--- config.mk ---
export PLATFORM = ihp-sg13g2
export DESIGN_NAME = hmmm_exec_stage
export DESIGN_NICKNAME = d
export VERILOG_FILES = /design/src/rtl/hmmm_pkg.sv /design/src/rtl/hmmm_regfile.sv /design/src/rtl/hmmm_exec_stage.sv
export SDC_FILE = /design/constraint.sdc
export NUM_CORES = 1
export LEC_CHECK = 0
export ABC_AREA = 1
export BUFFER_PORTS_ARGS = -buffer_cell sg13g2_buf_2
export CAP_MARGIN = 40
export CORE_MARGIN = 18
export CORE_UTILIZATION = 56
export DETAILED_ROUTE_END_ITERATION = 8
export GPL_TIMING_DRIVEN = 1
export PLACE_DENSITY = 0.76
export RECOVER_POWER = 50
export SKIP_LAST_GASP = 1
export SYNTH_ARGS = -nofsm -noshare
export SYNTH_HDL_FRONTEND = slang
export SYNTH_HIERARCHICAL = 1
export SYNTH_SLANG_ARGS = --single-unit
--- constraint.sdc ---
create_clock -name clk -period 18.2 [get_ports clk]
set_clock_uncertainty 0.2 [all_clocks]
set_input_delay 4.55 -clock clk [delete_from_list [all_inputs] [get_ports clk]]
set_output_delay 4.55 -clock clk [all_outputs]
set_load 0.01 [all_outputs]
--- src/rtl/hmmm_pkg.sv ---
// ---------------------------------------------------------------------------
// hmmm_pkg
// Shared definitions for the Hmmm execute stage: default datapath and
// register-index widths, ALU opcode values, the execute-stage FSM state
// encoding and a small opcode helper.
// ---------------------------------------------------------------------------
package hmmm_pkg;

  localparam int DEF_DATA_W = 16;
  localparam int DEF_NREGS  = 16;
  localparam int DEF_ADDR_W = 4;

  localparam logic [2:0] OP_ADD = 3'd0;
  localparam logic [2:0] OP_SUB = 3'd1;
  localparam logic [2:0] OP_MUL = 3'd2;
  localparam logic [2:0] OP_DIV = 3'd3;
  localparam logic [2:0] OP_MOD = 3'd4;

  typedef enum logic [1:0] {
    S_IDLE = 2'd0,
    S_OPRD = 2'd1,
    S_EXEC = 2'd2,
    S_WB   = 2'd3
  } state_e;

  // True for the opcodes whose second operand acts as a divisor.
  function automatic logic is_div_op(input logic [2:0] op);
    return (op == OP_DIV) || (op == OP_MOD);
  endfunction

endpackage

--- src/rtl/hmmm_regfile.sv ---
// ---------------------------------------------------------------------------
// hmmm_regfile
// NREGS x DATA_W register file with r0 hard-wired to zero.
// Ports:
//   clk, reset          clock / asynchronous active-high reset (clears all)
//   we, waddr, wdata    synchronous write port (writes to r0 are dropped)
//   raddr_a / rdata_a   asynchronous read port A
//   raddr_b / rdata_b   asynchronous read port B
//   dbg_addr / dbg_data asynchronous debug read port
// ---------------------------------------------------------------------------
module hmmm_regfile
  import hmmm_pkg::*;
#(
  parameter int DATA_W = DEF_DATA_W,
  parameter int NREGS  = DEF_NREGS,
  parameter int ADDR_W = DEF_ADDR_W
) (
  input  logic              clk,
  input  logic              reset,
  input  logic              we,
  input  logic [ADDR_W-1:0] waddr,
  input  logic [DATA_W-1:0] wdata,
  input  logic [ADDR_W-1:0] raddr_a,
  output logic [DATA_W-1:0] rdata_a,
  input  logic [ADDR_W-1:0] raddr_b,
  output logic [DATA_W-1:0] rdata_b,
  input  logic [ADDR_W-1:0] dbg_addr,
  output logic [DATA_W-1:0] dbg_data
);

  logic [DATA_W-1:0] regs_q [NREGS];
  logic [DATA_W-1:0] regs_d [NREGS];

  // Next-state of the array: a single entry replaced on a write to r1..rN.
  always_comb begin
    regs_d = regs_q;
    if (we && (waddr != '0)) begin
      regs_d[waddr] = wdata;
    end else begin
      regs_d = regs_q;
    end
  end

  // Register array storage.
  always_ff @(posedge clk or posedge reset) begin
    if (reset) begin
      for (int i = 0; i < NREGS; i++) begin
        regs_q[i] <= '0;
      end
    end else begin
      regs_q <= regs_d;
    end
  end

  // r0 always reads as zero regardless of array content.
  assign rdata_a  = (raddr_a  == '0) ? '0 : regs_q[raddr_a];
  assign rdata_b  = (raddr_b  == '0) ? '0 : regs_q[raddr_b];
  assign dbg_data = (dbg_addr == '0) ? '0 : regs_q[dbg_addr];

endmodule

--- src/rtl/hmmm_exec_stage.sv ---
// ---------------------------------------------------------------------------
// hmmm_exec_stage
// Execute-stage sequencer of the Hmmm core. Holds the register file and a
// four-state FSM (IDLE -> OPRD -> EXEC -> WB -> IDLE) that reads operands,
// drives an external combinational ALU, captures its outputs and writes the
// result back. A start sampled at edge N yields done high after edge N+3.
// Ports:
//   clk, reset               clock / asynchronous active-high reset
//   start, op, rd, ra, rb,   operation request from decode (sampled in IDLE)
//   use_imm, imm
//   busy, done, div0         status: not idle / writeback pulse / div-by-zero
//   flag_zero, flag_carry    sticky flags of the last completed op
//   alu_tmp1/2, alu_op,      registered ALU operands/opcode, enable in EXEC
//   alu_enable
//   alu_result/zero/carry    ALU outputs
//   dbg_addr / dbg_data      asynchronous register debug read
// ---------------------------------------------------------------------------
module hmmm_exec_stage
  import hmmm_pkg::*;
#(
  parameter int DATA_W = DEF_DATA_W,
  parameter int NREGS  = DEF_NREGS,
  parameter int ADDR_W = DEF_ADDR_W
) (
  input  logic              clk,
  input  logic              reset,
  input  logic              start,
  input  logic [2:0]        op,
  input  logic [ADDR_W-1:0] rd,
  input  logic [ADDR_W-1:0] ra,
  input  logic [ADDR_W-1:0] rb,
  input  logic              use_imm,
  input  logic [DATA_W-1:0] imm,
  output logic              busy,
  output logic              done,
  output logic              div0,
  output logic              flag_zero,
  output logic              flag_carry,
  output logic [DATA_W-1:0] alu_tmp1,
  output logic [DATA_W-1:0] alu_tmp2,
  output logic [2:0]        alu_op,
  output logic              alu_enable,
  input  logic [DATA_W-1:0] alu_result,
  input  logic              alu_zero,
  input  logic              alu_carry,
  input  logic [ADDR_W-1:0] dbg_addr,
  output logic [DATA_W-1:0] dbg_data
);

  state_e            state_q, state_d;
  logic [2:0]        op_q, op_d;
  logic [ADDR_W-1:0] rd_q, rd_d;
  logic [ADDR_W-1:0] ra_q, ra_d;
  logic [ADDR_W-1:0] rb_q, rb_d;
  logic              use_imm_q, use_imm_d;
  logic [DATA_W-1:0] imm_q, imm_d;
  logic [DATA_W-1:0] tmp1_q, tmp1_d;
  logic [DATA_W-1:0] tmp2_q, tmp2_d;
  logic [2:0]        alu_op_q, alu_op_d;
  logic              div0_pend_q, div0_pend_d;
  logic [DATA_W-1:0] res_q, res_d;
  logic              res_zero_q, res_zero_d;
  logic              res_carry_q, res_carry_d;
  logic              flag_zero_q, flag_zero_d;
  logic              flag_carry_q, flag_carry_d;
  logic              done_q, done_d;
  logic              div0_q, div0_d;
  logic              busy_q, busy_d;
  logic              alu_enable_q, alu_enable_d;

  logic              rf_we;
  logic [DATA_W-1:0] rdata_a, rdata_b;
  logic [DATA_W-1:0] operand_b;

  hmmm_regfile #(
    .DATA_W (DATA_W),
    .NREGS  (NREGS),
    .ADDR_W (ADDR_W)
  ) u_regfile (
    .clk      (clk),
    .reset    (reset),
    .we       (rf_we),
    .waddr    (rd_q),
    .wdata    (res_q),
    .raddr_a  (ra_q),
    .rdata_a  (rdata_a),
    .raddr_b  (rb_q),
    .rdata_b  (rdata_b),
    .dbg_addr (dbg_addr),
    .dbg_data (dbg_data)
  );

  // Second operand source; also the value tested for a zero divisor.
  assign operand_b = use_imm_q ? imm_q : rdata_b;

  // FSM next state, operand/result latches, writeback and status pulses.
  always_comb begin
    state_d      = state_q;
    op_d         = op_q;
    rd_d         = rd_q;
    ra_d         = ra_q;
    rb_d         = rb_q;
    use_imm_d    = use_imm_q;
    imm_d        = imm_q;
    tmp1_d       = tmp1_q;
    tmp2_d       = tmp2_q;
    alu_op_d     = alu_op_q;
    div0_pend_d  = div0_pend_q;
    res_d        = res_q;
    res_zero_d   = res_zero_q;
    res_carry_d  = res_carry_q;
    flag_zero_d  = flag_zero_q;
    flag_carry_d = flag_carry_q;
    done_d       = 1'b0;
    div0_d       = 1'b0;
    rf_we        = 1'b0;

    case (state_q)
      S_IDLE: begin
        if (start) begin
          op_d      = op;
          rd_d      = rd;
          ra_d      = ra;
          rb_d      = rb;
          use_imm_d = use_imm;
          imm_d     = imm;
          state_d   = S_OPRD;
        end else begin
          state_d   = S_IDLE;
        end
      end
      S_OPRD: begin
        // Operands are sampled here, so a same-op rd==ra/rb sees the old value.
        tmp1_d      = rdata_a;
        tmp2_d      = operand_b;
        alu_op_d    = op_q;
        div0_pend_d = is_div_op(op_q) && (operand_b == '0);
        state_d     = S_EXEC;
      end
      S_EXEC: begin
        res_d       = alu_result;
        res_zero_d  = alu_zero;
        res_carry_d = alu_carry;
        state_d     = S_WB;
      end
      S_WB: begin
        done_d = 1'b1;
        if (div0_pend_q) begin
          // Divide by zero: report it, keep the register file and flags.
          div0_d = 1'b1;
          rf_we  = 1'b0;
        end else begin
          div0_d       = 1'b0;
          rf_we        = (rd_q != '0);
          flag_zero_d  = res_zero_q;
          flag_carry_d = res_carry_q;
        end
        state_d = S_IDLE;
      end
      default: begin
        state_d = S_IDLE;
      end
    endcase

    busy_d       = (state_d != S_IDLE);
    alu_enable_d = (state_d == S_EXEC);
  end

  // State and datapath registers.
  always_ff @(posedge clk or posedge reset) begin
    if (reset) begin
      state_q      <= S_IDLE;
      op_q         <= 3'd0;
      rd_q         <= '0;
      ra_q         <= '0;
      rb_q         <= '0;
      use_imm_q    <= 1'b0;
      imm_q        <= '0;
      tmp1_q       <= '0;
      tmp2_q       <= '0;
      alu_op_q     <= 3'd0;
      div0_pend_q  <= 1'b0;
      res_q        <= '0;
      res_zero_q   <= 1'b0;
      res_carry_q  <= 1'b0;
      flag_zero_q  <= 1'b0;
      flag_carry_q <= 1'b0;
      done_q       <= 1'b0;
      div0_q       <= 1'b0;
      busy_q       <= 1'b0;
      alu_enable_q <= 1'b0;
    end else begin
      state_q      <= state_d;
      op_q         <= op_d;
      rd_q         <= rd_d;
      ra_q         <= ra_d;
      rb_q         <= rb_d;
      use_imm_q    <= use_imm_d;
      imm_q        <= imm_d;
      tmp1_q       <= tmp1_d;
      tmp2_q       <= tmp2_d;
      alu_op_q     <= alu_op_d;
      div0_pend_q  <= div0_pend_d;
      res_q        <= res_d;
      res_zero_q   <= res_zero_d;
      res_carry_q  <= res_carry_d;
      flag_zero_q  <= flag_zero_d;
      flag_carry_q <= flag_carry_d;
      done_q       <= done_d;
      div0_q       <= div0_d;
      busy_q       <= busy_d;
      alu_enable_q <= alu_enable_d;
    end
  end

  assign busy       = busy_q;
  assign done       = done_q;
  assign div0       = div0_q;
  assign flag_zero  = flag_zero_q;
  assign flag_carry = flag_carry_q;
  assign alu_tmp1   = tmp1_q;
  assign alu_tmp2   = tmp2_q;
  assign alu_op     = alu_op_q;
  assign alu_enable = alu_enable_q;

endmodule

--- ihp-sg13g2_excerpts/config.mk ---
# Excerpt of ihp-sg13g2/config.mk
# A value set with ?= is a default, which the design's own settings replace.
export DONT_USE_CELLS += \
sg13g2_lgcp_1 \
sg13g2_sighold \
sg13g2_slgcp_1 \
sg13g2_dfrbp_2
export MIN_ROUTING_LAYER    ?= Metal2
export MAX_ROUTING_LAYER    ?= Metal5
--- ihp-sg13g2_excerpts/tech.lef ---
# Excerpt of ihp-sg13g2/lef/sg13g2_tech.lef
LAYER Metal2
  TYPE ROUTING ;
  DIRECTION VERTICAL ;
  PITCH 0.48 ;
  WIDTH 0.20 ;
END Metal2
LAYER Metal3
  TYPE ROUTING ;
  DIRECTION HORIZONTAL ;
  PITCH 0.42 ;
  WIDTH 0.20 ;
END Metal3
LAYER Metal4
  TYPE ROUTING ;
  DIRECTION VERTICAL ;
  PITCH 0.48 ;
  WIDTH 0.20 ;
END Metal4
LAYER Metal5
  TYPE ROUTING ;
  DIRECTION HORIZONTAL ;
  PITCH 0.42 ;
  WIDTH 0.20 ;
END Metal5
# Excerpt of ihp-sg13g2/lef/sg13g2_stdcell.lef
SITE CoreSite
  CLASS CORE ;
  SIZE 0.48 BY 3.78 ;
END CoreSite
--- ihp-sg13g2_excerpts/setRC.tcl ---
# Excerpt of ihp-sg13g2/setRC.tcl
# kohm/um and pF/um, for estimates until the routed wires are extracted.
set_layer_rc -layer Metal2 -resistance 2.53519E-03 -capacitance 1.69121E-04
set_layer_rc -layer Metal3 -resistance 1.54329E-03 -capacitance 1.82832E-04
set_layer_rc -layer Metal4 -resistance 6.31424E-04 -capacitance 1.66454E-04
set_layer_rc -layer Metal5 -resistance 6.84051E-04 -capacitance 8.57431E-05
set_wire_rc -signal -resistance 2.07259E-03 -capacitance 1.73072E-04
set_wire_rc -clock -resistance 2.48603E-03 -capacitance 1.44812E-04
--- ihp-sg13g2_excerpts/cells.lib ---
/* An excerpt, not the whole library; the values are those that the flow read. Cells: for some kinds
   of gate, the type with the most total area after synthesis. It also covers part of the worst
   setup path after layout. Some of that path's arcs have their delay table, with only the index
   points near the path's slews and loads. The other tables are samples, cut to their first index
   points. Other cells, attributes and tables are omitted. */
/* ihp-sg13g2/lib/sg13g2_stdcell_typ_1p20V_25C.lib */
library (sg13g2_stdcell_typ_1p20V_25C) {
  delay_model : table_lookup;
  capacitive_load_unit (1,pf);
  leakage_power_unit : "1pW";
  time_unit : "1ns";
  voltage_unit : "1V";
  input_threshold_pct_fall : 50;
  input_threshold_pct_rise : 50;
  nom_temperature : 25;
  nom_voltage : 1.2;
  output_threshold_pct_fall : 50;
  output_threshold_pct_rise : 50;
  slew_lower_threshold_pct_fall : 20;
  slew_lower_threshold_pct_rise : 20;
  slew_upper_threshold_pct_fall : 80;
  slew_upper_threshold_pct_rise : 80;
  operating_conditions (sg13g2_stdcell_typ_1p20V_25C) {
    process : 1;
    temperature : 25;
    voltage : 1.2;
  }
  lu_table_template (TIMING_DELAY_7x7ds1) {
    variable_1 : input_net_transition;
    variable_2 : total_output_net_capacitance;
  }
  power_lut_template (passive_POWER_7x1ds1) {
    variable_1 : input_transition_time;
  }
  cell (sg13g2_a21oi_1) {
    area : 9.072;
    cell_leakage_power : 114.477;
    pin (Y) {
      direction : "output";
      function : "!((A1*A2)+B1)";
      max_capacitance : 0.3;
      timing () {
        related_pin : "A1";
        timing_sense : negative_unate;
        timing_type : combinational;
        cell_fall (TIMING_DELAY_7x7ds1) {
          index_1 ("0.0186, 0.0966, 0.174");
          index_2 ("0.001, 0.0234");
          values ( \
            "0.0394872, 0.134277", \
            "0.0686326, 0.176287", \
            "0.0868663, 0.213236" \
          );
        }
      }
    }
    pin (A1) {
      direction : "input";
      capacitance : 0.00301392;
    }
    pin (A2) {
      direction : "input";
      capacitance : 0.00304949;
    }
    pin (B1) {
      direction : "input";
      capacitance : 0.00287829;
    }
  }
  cell (sg13g2_buf_2) {
    area : 9.072;
    pin (X) {
      direction : "output";
      function : "A";
      max_capacitance : 0.6;
      timing () {
        related_pin : "A";
        timing_sense : positive_unate;
        timing_type : combinational;
        cell_fall (TIMING_DELAY_7x7ds1) {
          index_1 ("0.0966, 0.174");
          index_2 ("0.001, 0.0468");
          values ( \
            "0.0973287, 0.160149", \
            "0.121182, 0.185907" \
          );
        }
      }
    }
    pin (A) {
      direction : "input";
      capacitance : 0.00261926;
    }
  }
  cell (sg13g2_buf_8) {
    area : 23.5872;
    cell_leakage_power : 692.69;
    pin (X) {
      direction : "output";
      function : "A";
      max_capacitance : 2.4;
    }
    pin (A) {
      direction : "input";
      capacitance : 0.00856578;
    }
  }
  cell (sg13g2_dfrbpq_1) {
    area : 48.9888;
    cell_leakage_power : 510.516;
    pin (Q) {
      direction : "output";
      function : "IQ";
      max_capacitance : 0.3;
    }
    pin (CLK) {
      direction : "input";
      capacitance : 0.00276968;
      internal_power () {
        rise_power (passive_POWER_7x1ds1) {
          index_1 ("0.0186, 0.0966, 0.174");
          values ( \
            "0.0110468, 0.0106605, 0.0106869" \
          );
        }
      }
    }
    pin (D) {
      direction : "input";
      capacitance : 0.00141962;
    }
    pin (RESET_B) {
      direction : "input";
      capacitance : 0.00508666;
    }
    ff (IQ,IQN) {
      clear : "RESET_B'";
      clocked_on : "CLK";
      next_state : "D";
    }
  }
  cell (sg13g2_inv_4) {
    area : 10.8864;
    pin (Y) {
      direction : "output";
      function : "!(A)";
      max_capacitance : 1.2;
      timing () {
        related_pin : "A";
        timing_sense : negative_unate;
        timing_type : combinational;
        cell_fall (TIMING_DELAY_7x7ds1) {
          index_1 ("0.174, 0.3294");
          index_2 ("0.001, 0.0936, 0.156");
          values ( \
            "0.0399339, 0.151627, 0.196367", \
            "0.0498548, 0.202455, 0.260076" \
          );
        }
      }
    }
    pin (A) {
      direction : "input";
      capacitance : 0.0112211;
    }
  }
  cell (sg13g2_nand2_1) {
    area : 7.2576;
    cell_leakage_power : 81.2456;
    pin (Y) {
      direction : "output";
      function : "!(A*B)";
      max_capacitance : 0.3;
      timing () {
        related_pin : "B";
        timing_sense : negative_unate;
        timing_type : combinational;
        cell_fall (TIMING_DELAY_7x7ds1) {
          index_1 ("0.0186, 0.0966");
          index_2 ("0.001, 0.0234, 0.039");
          values ( \
            "0.0350609, 0.128175, 0.191859", \
            "0.0596944, 0.16506, 0.229528" \
          );
        }
      }
    }
    pin (A) {
      direction : "input";
      capacitance : 0.00288593;
    }
    pin (B) {
      direction : "input";
      capacitance : 0.00297812;
    }
  }
  cell (sg13g2_nor2_1) {
    area : 7.2576;
    pin (Y) {
      direction : "output";
      function : "!(A+B)";
      max_capacitance : 0.3;
      timing () {
        related_pin : "A";
        timing_sense : negative_unate;
        timing_type : combinational;
        cell_rise (TIMING_DELAY_7x7ds1) {
          index_1 ("0.0186, 0.0966, 0.174");
          index_2 ("0.001, 0.0234, 0.039");
          values ( \
            "0.0419479, 0.172917, 0.262696", \
            "0.0656106, 0.20404, 0.294121", \
            "0.078468, 0.231196, 0.322426" \
          );
        }
      }
    }
    pin (A) {
      direction : "input";
      capacitance : 0.00304068;
    }
    pin (B) {
      direction : "input";
      capacitance : 0.00291906;
    }
  }
  cell (sg13g2_o21ai_1) {
    area : 9.072;
    cell_leakage_power : 126.64;
    pin (Y) {
      direction : "output";
      function : "!((A1+A2)*B1)";
      max_capacitance : 0.3;
    }
    pin (A1) {
      direction : "input";
      capacitance : 0.00337155;
    }
    pin (A2) {
      direction : "input";
      capacitance : 0.0033406;
    }
    pin (B1) {
      direction : "input";
      capacitance : 0.00320963;
    }
  }
}
The excerpt's cells in the synthesized netlist
cells by type
  cell type                      count  area (um2)
  dfrbpq_1                       334    16,362.3
  nand2_1                        1,009  7,322.9
  buf_8                          116    2,736.1
  o21ai_1                        282    2,558.3
  a21oi_1                        182    1,651.1
  nor2_1                         213    1,545.9
  buf_2                          42     381.0
  inv_4                          11     119.8
  types not in the excerpt (18)  764    8,206.5
  all cells                      2,953  40,883.9

Slew, load and delay along the final worst setup path
Extracted parasitics: loads include the wires, and delays are computed at the effective capacitance, not at the whole load.

launch
  path kind = input -> output
  input arrival = 4.5500 ns

arc by arc
  cell type  arc      edges         wire delay to the input (ns)  input transition (ns)  fanout  output load (pF)  cell delay (ns)
  buf_2      A -> X   rise -> rise  0.0004                        0.0007                 4       0.0215            0.0787
  buf_1      A -> X   rise -> rise  0.0002                        0.0529                 8       0.0546            0.2165
  inv_4      A -> Y   rise -> fall  0.0008                        0.2269                 2       0.0078            0.0526
  nand2_1    A -> Y   fall -> rise  0.0001                        0.0403                 7       0.0412            0.1481
  buf_1      A -> X   rise -> rise  0.0004                        0.1786                 7       0.0515            0.2487
  buf_1      A -> X   rise -> rise  0.0024                        0.2148                 7       0.0424            0.2310
  buf_1      A -> X   rise -> rise  0.0018                        0.1783                 6       0.0381            0.2122
  nor2_1     B -> Y   rise -> fall  0.0006                        0.1611                 1       0.0038            0.0645
  nor2_1     A -> Y   fall -> rise  0.0000                        0.0439                 1       0.0069            0.0847
  a21oi_1    A1 -> Y  rise -> fall  0.0001                        0.0768                 1       0.0055            0.0820
  nor2_1     B -> Y   fall -> rise  0.0000                        0.0670                 1       0.0050            0.0746
  nand2_1    B -> Y   rise -> fall  0.0000                        0.0658                 1       0.0200            0.1351
  buf_2      A -> X   fall -> fall  0.0006                        0.1275                 1       0.0128            0.1232

end of the path
  arrival time = 6.3094 ns
  required time = 13.4500 ns
  path slack = 7.1406 ns

==> impl_metrics.tcl <==
set metrics [dict create \
    status "complete, no violations" \
    p_total_w 0.00351 \
    timing.final.hold_violations 0 \
    relSlewSlack 0.768 \
    ant_nets 0 \
    whs_ps 87.7 \
    tap_cells 0 \
    yosysWarnings 4 \
    wl_metal2_um 43700 \
    drive_above_1_share 0.0694 \
    grt_setup_unrepaired "no" \
    dieArea_um2 93800 \
    cts-root-buf "buf_8" \
    overflow 0 \
    ios 114 \
    synth_cell_types 26 \
    cellPowerDensity_nw_per_um2 84.6 \
    arrival_ps 6310 \
    postSynthAreaPerCell_um2 13.8 \
    vdd_drop_max_mv 4.58 \
    wirelength_um 99300 \
    cap_violations 0 \
    ys_seq_area_frac 0.400 \
    clkSinkCount 334 \
    drt_iter0_markers 1749 \
    critPathKind "in -> out" \
    core_area_um2 72400 \
    crit_fanout 8 \
    vias 21600 \
    grt_util_all_layers 0.135 \
    tns_ps 0 \
    worstHoldPathType "reg -> reg" \
    nets 3250 \
    diodes 0 \
    cts_setup_buffers 0 \
    drtPass1Iterations 5 \
    period_share 0.608 \
    wl_per_cell_um 31.1 \
    dieWidth_um 306 \
    placed_cells 3140 \
    metal4_length_um 11300 \
    syn_to_final_growth_pct 1.42 \
    cts_tree "done" \
    h-tree-depth 3 \
    clk_latency_ps 350 \
    vias_per_cell 6.74 \
    p_leak_nw 2150 \
    start_util 0.565 \
    first_global_vias 20100 \
    hold_buffers 0 \
    fill_cells 4022 \
    required_ps 13450 \
    grt_start_max_net_pins 9 \
    instances_no_fill 3198 \
    clkSlewWorstSetupHoldPaths_ps 30 \
    ys_ff_latch 334 \
    ctsLongestPathBuffers 3 \
    synthTopCellsByArea "dfrbpq_1 40%, nand2_1 18%, buf_8 6.7%" \
    syn_nets 3010 \
    slew_viol_final 0 \
    cts_buffers 51 \
    fp.dieH_um 306 \
    drc 0 \
    start_kind "input port" \
    dr_wl_metal3_um 43700 \
    post-route-min-period_ps 11060 \
    io_buffer_count 113 \
    hpwlAfterDp_um 78300 \
    clock.fmax_mhz 90.4 \
    antenna_found_initial 0 \
    worst_pin_slew_ps 581 \
    num_rows 71 \
    drv_fanout 0 \
    synth_area_leader_cell "dfrbpq_1" \
    place_congestion 0.586 \
    grt_pass1_wl_um 148000 \
    cts_resized 0 \
    synth_top_area_share 0.400 \
    setup_viol_count_final 0 \
    critPathCaptureType "primary output" \
    syn_area_um2 40900 \
    synthesis.instances 2953 \
]
-- sequential cells by signal (all words and copies together), names as in the netlist, 2 cells and up --
register / count
op_q: 3
state_q: 2
alu_tmp2: 16
u_regfile/regs_q: 240
ra_q: 4
alu_tmp1: 16
rb_q: 4
rd_q: 4
alu_op: 3
res_q: 16
imm_q: 16
-- area by class of cell --
| type | count | area, um2 | share of cell area |
|---|---|---|---|
| flip-flops and latches | 334 | 16400 | 0.395 |
| repair buffers | 434 | 3330 | 0.0803 |
| multi-input cells | 2137 | 18000 | 0.434 |
| clock buffers | 57 | 2390 | 0.0576 |
| inverters | 235 | 1380 | 0.0333 |
| clock inverters | 1 | 7.26 | 0.000175 |
-- worst max-delay path, cell delays in order --
cell     delay, ps
buf_2           80
buf_1          220
inv_4           50
nand2_1        150
buf_1          250
buf_1          230
buf_1          210
nor2_1          60
nor2_1          80
a21oi_1         80
nor2_1          70
nand2_1        140
buf_2          120
-- cell families after synthesis --
family                 Yosys count  share of synthesized area
AO/OA/AOI/OAI                  479                      0.108
buffers and inverters          482                      0.157
flip-flops                     334                      0.400
multiplexers                    79                     0.0351
AND/OR/NAND/NOR               1579                      0.299
-- path summary, 6_finish.rpt --
path,startpoint,endpoint,slack (ps),cells past startpoint
setup / recovery,dbg_addr[1],dbg_data[13],7140,13
hold / removal,u_regfile/regs_q[18],u_regfile/regs_q[18],90,2
setup reg to reg,rb_q[0],div0_pend_q,15320,14
hold reg to reg,u_regfile/regs_q[18],u_regfile/regs_q[18],90,2
max in group asynchronous,reset,u_regfile/regs_q[84],12250,7
min in group asynchronous,reset,u_regfile/regs_q[184],4360,2
-- metal layers --
metal	track usage	up-vias	part of all wire
Metal5	0.000804	-	0.0061
Metal2	0.320	9981	0.44
Metal3	0.214	1461	0.44
Metal4	0.0179	49	0.11
Metal1	-	10100	-
-- synth_stat cells --
master and count:
buf_1 20, nor4_1 1, dfrbpq_1 334, inv_1 213, inv_8 4, nand2b_1 31
buf_16 25, buf_8 116, buf_2 42, a21oi_2 15, mux2_2 1, inv_2 7
nand2_1 1009, mux2_1 78, nand3_1 220, nor3_2 2, nor3_1 17, a21oi_1 182
inv_4 11, nand2_2 38, and3_1 1, nor2_2 14, buf_4 44, nor2b_1 33
o21ai_1 282, nor2_1 213
-- stage by stage --
step,utilization,instance area (um2),setup WS (ps)
6_report,0.573,41500,7140
5_1_grt,0.573,41500,7050
4_1_cts,0.575,41600,7210
3_5_place_dp,0.542,39200,7210
3_3_place_gp,0.542,39200,7280
2_1_floorplan,-,40900,8330
-- cells in the final DEF (no fill, tap or decap), drive strengths merged, types with 31 or more instances in the layout --
cell,n
a21oi,197
inv,236
o21ai,282
nand3,220
mux2,79
dfrbpq,334
nor2b,33
nand2b,31
buf,491
nand2,1047
nor2,227
-- power by group --
group / switching, W / internal (W)
combinational: 0.000858 / 0.000437
clock: 0.000222 / 0.000417
sequential: 0.000156 / 0.00141
total: 0.00124 / 0.00227
(Power assumes the default switching activity.)
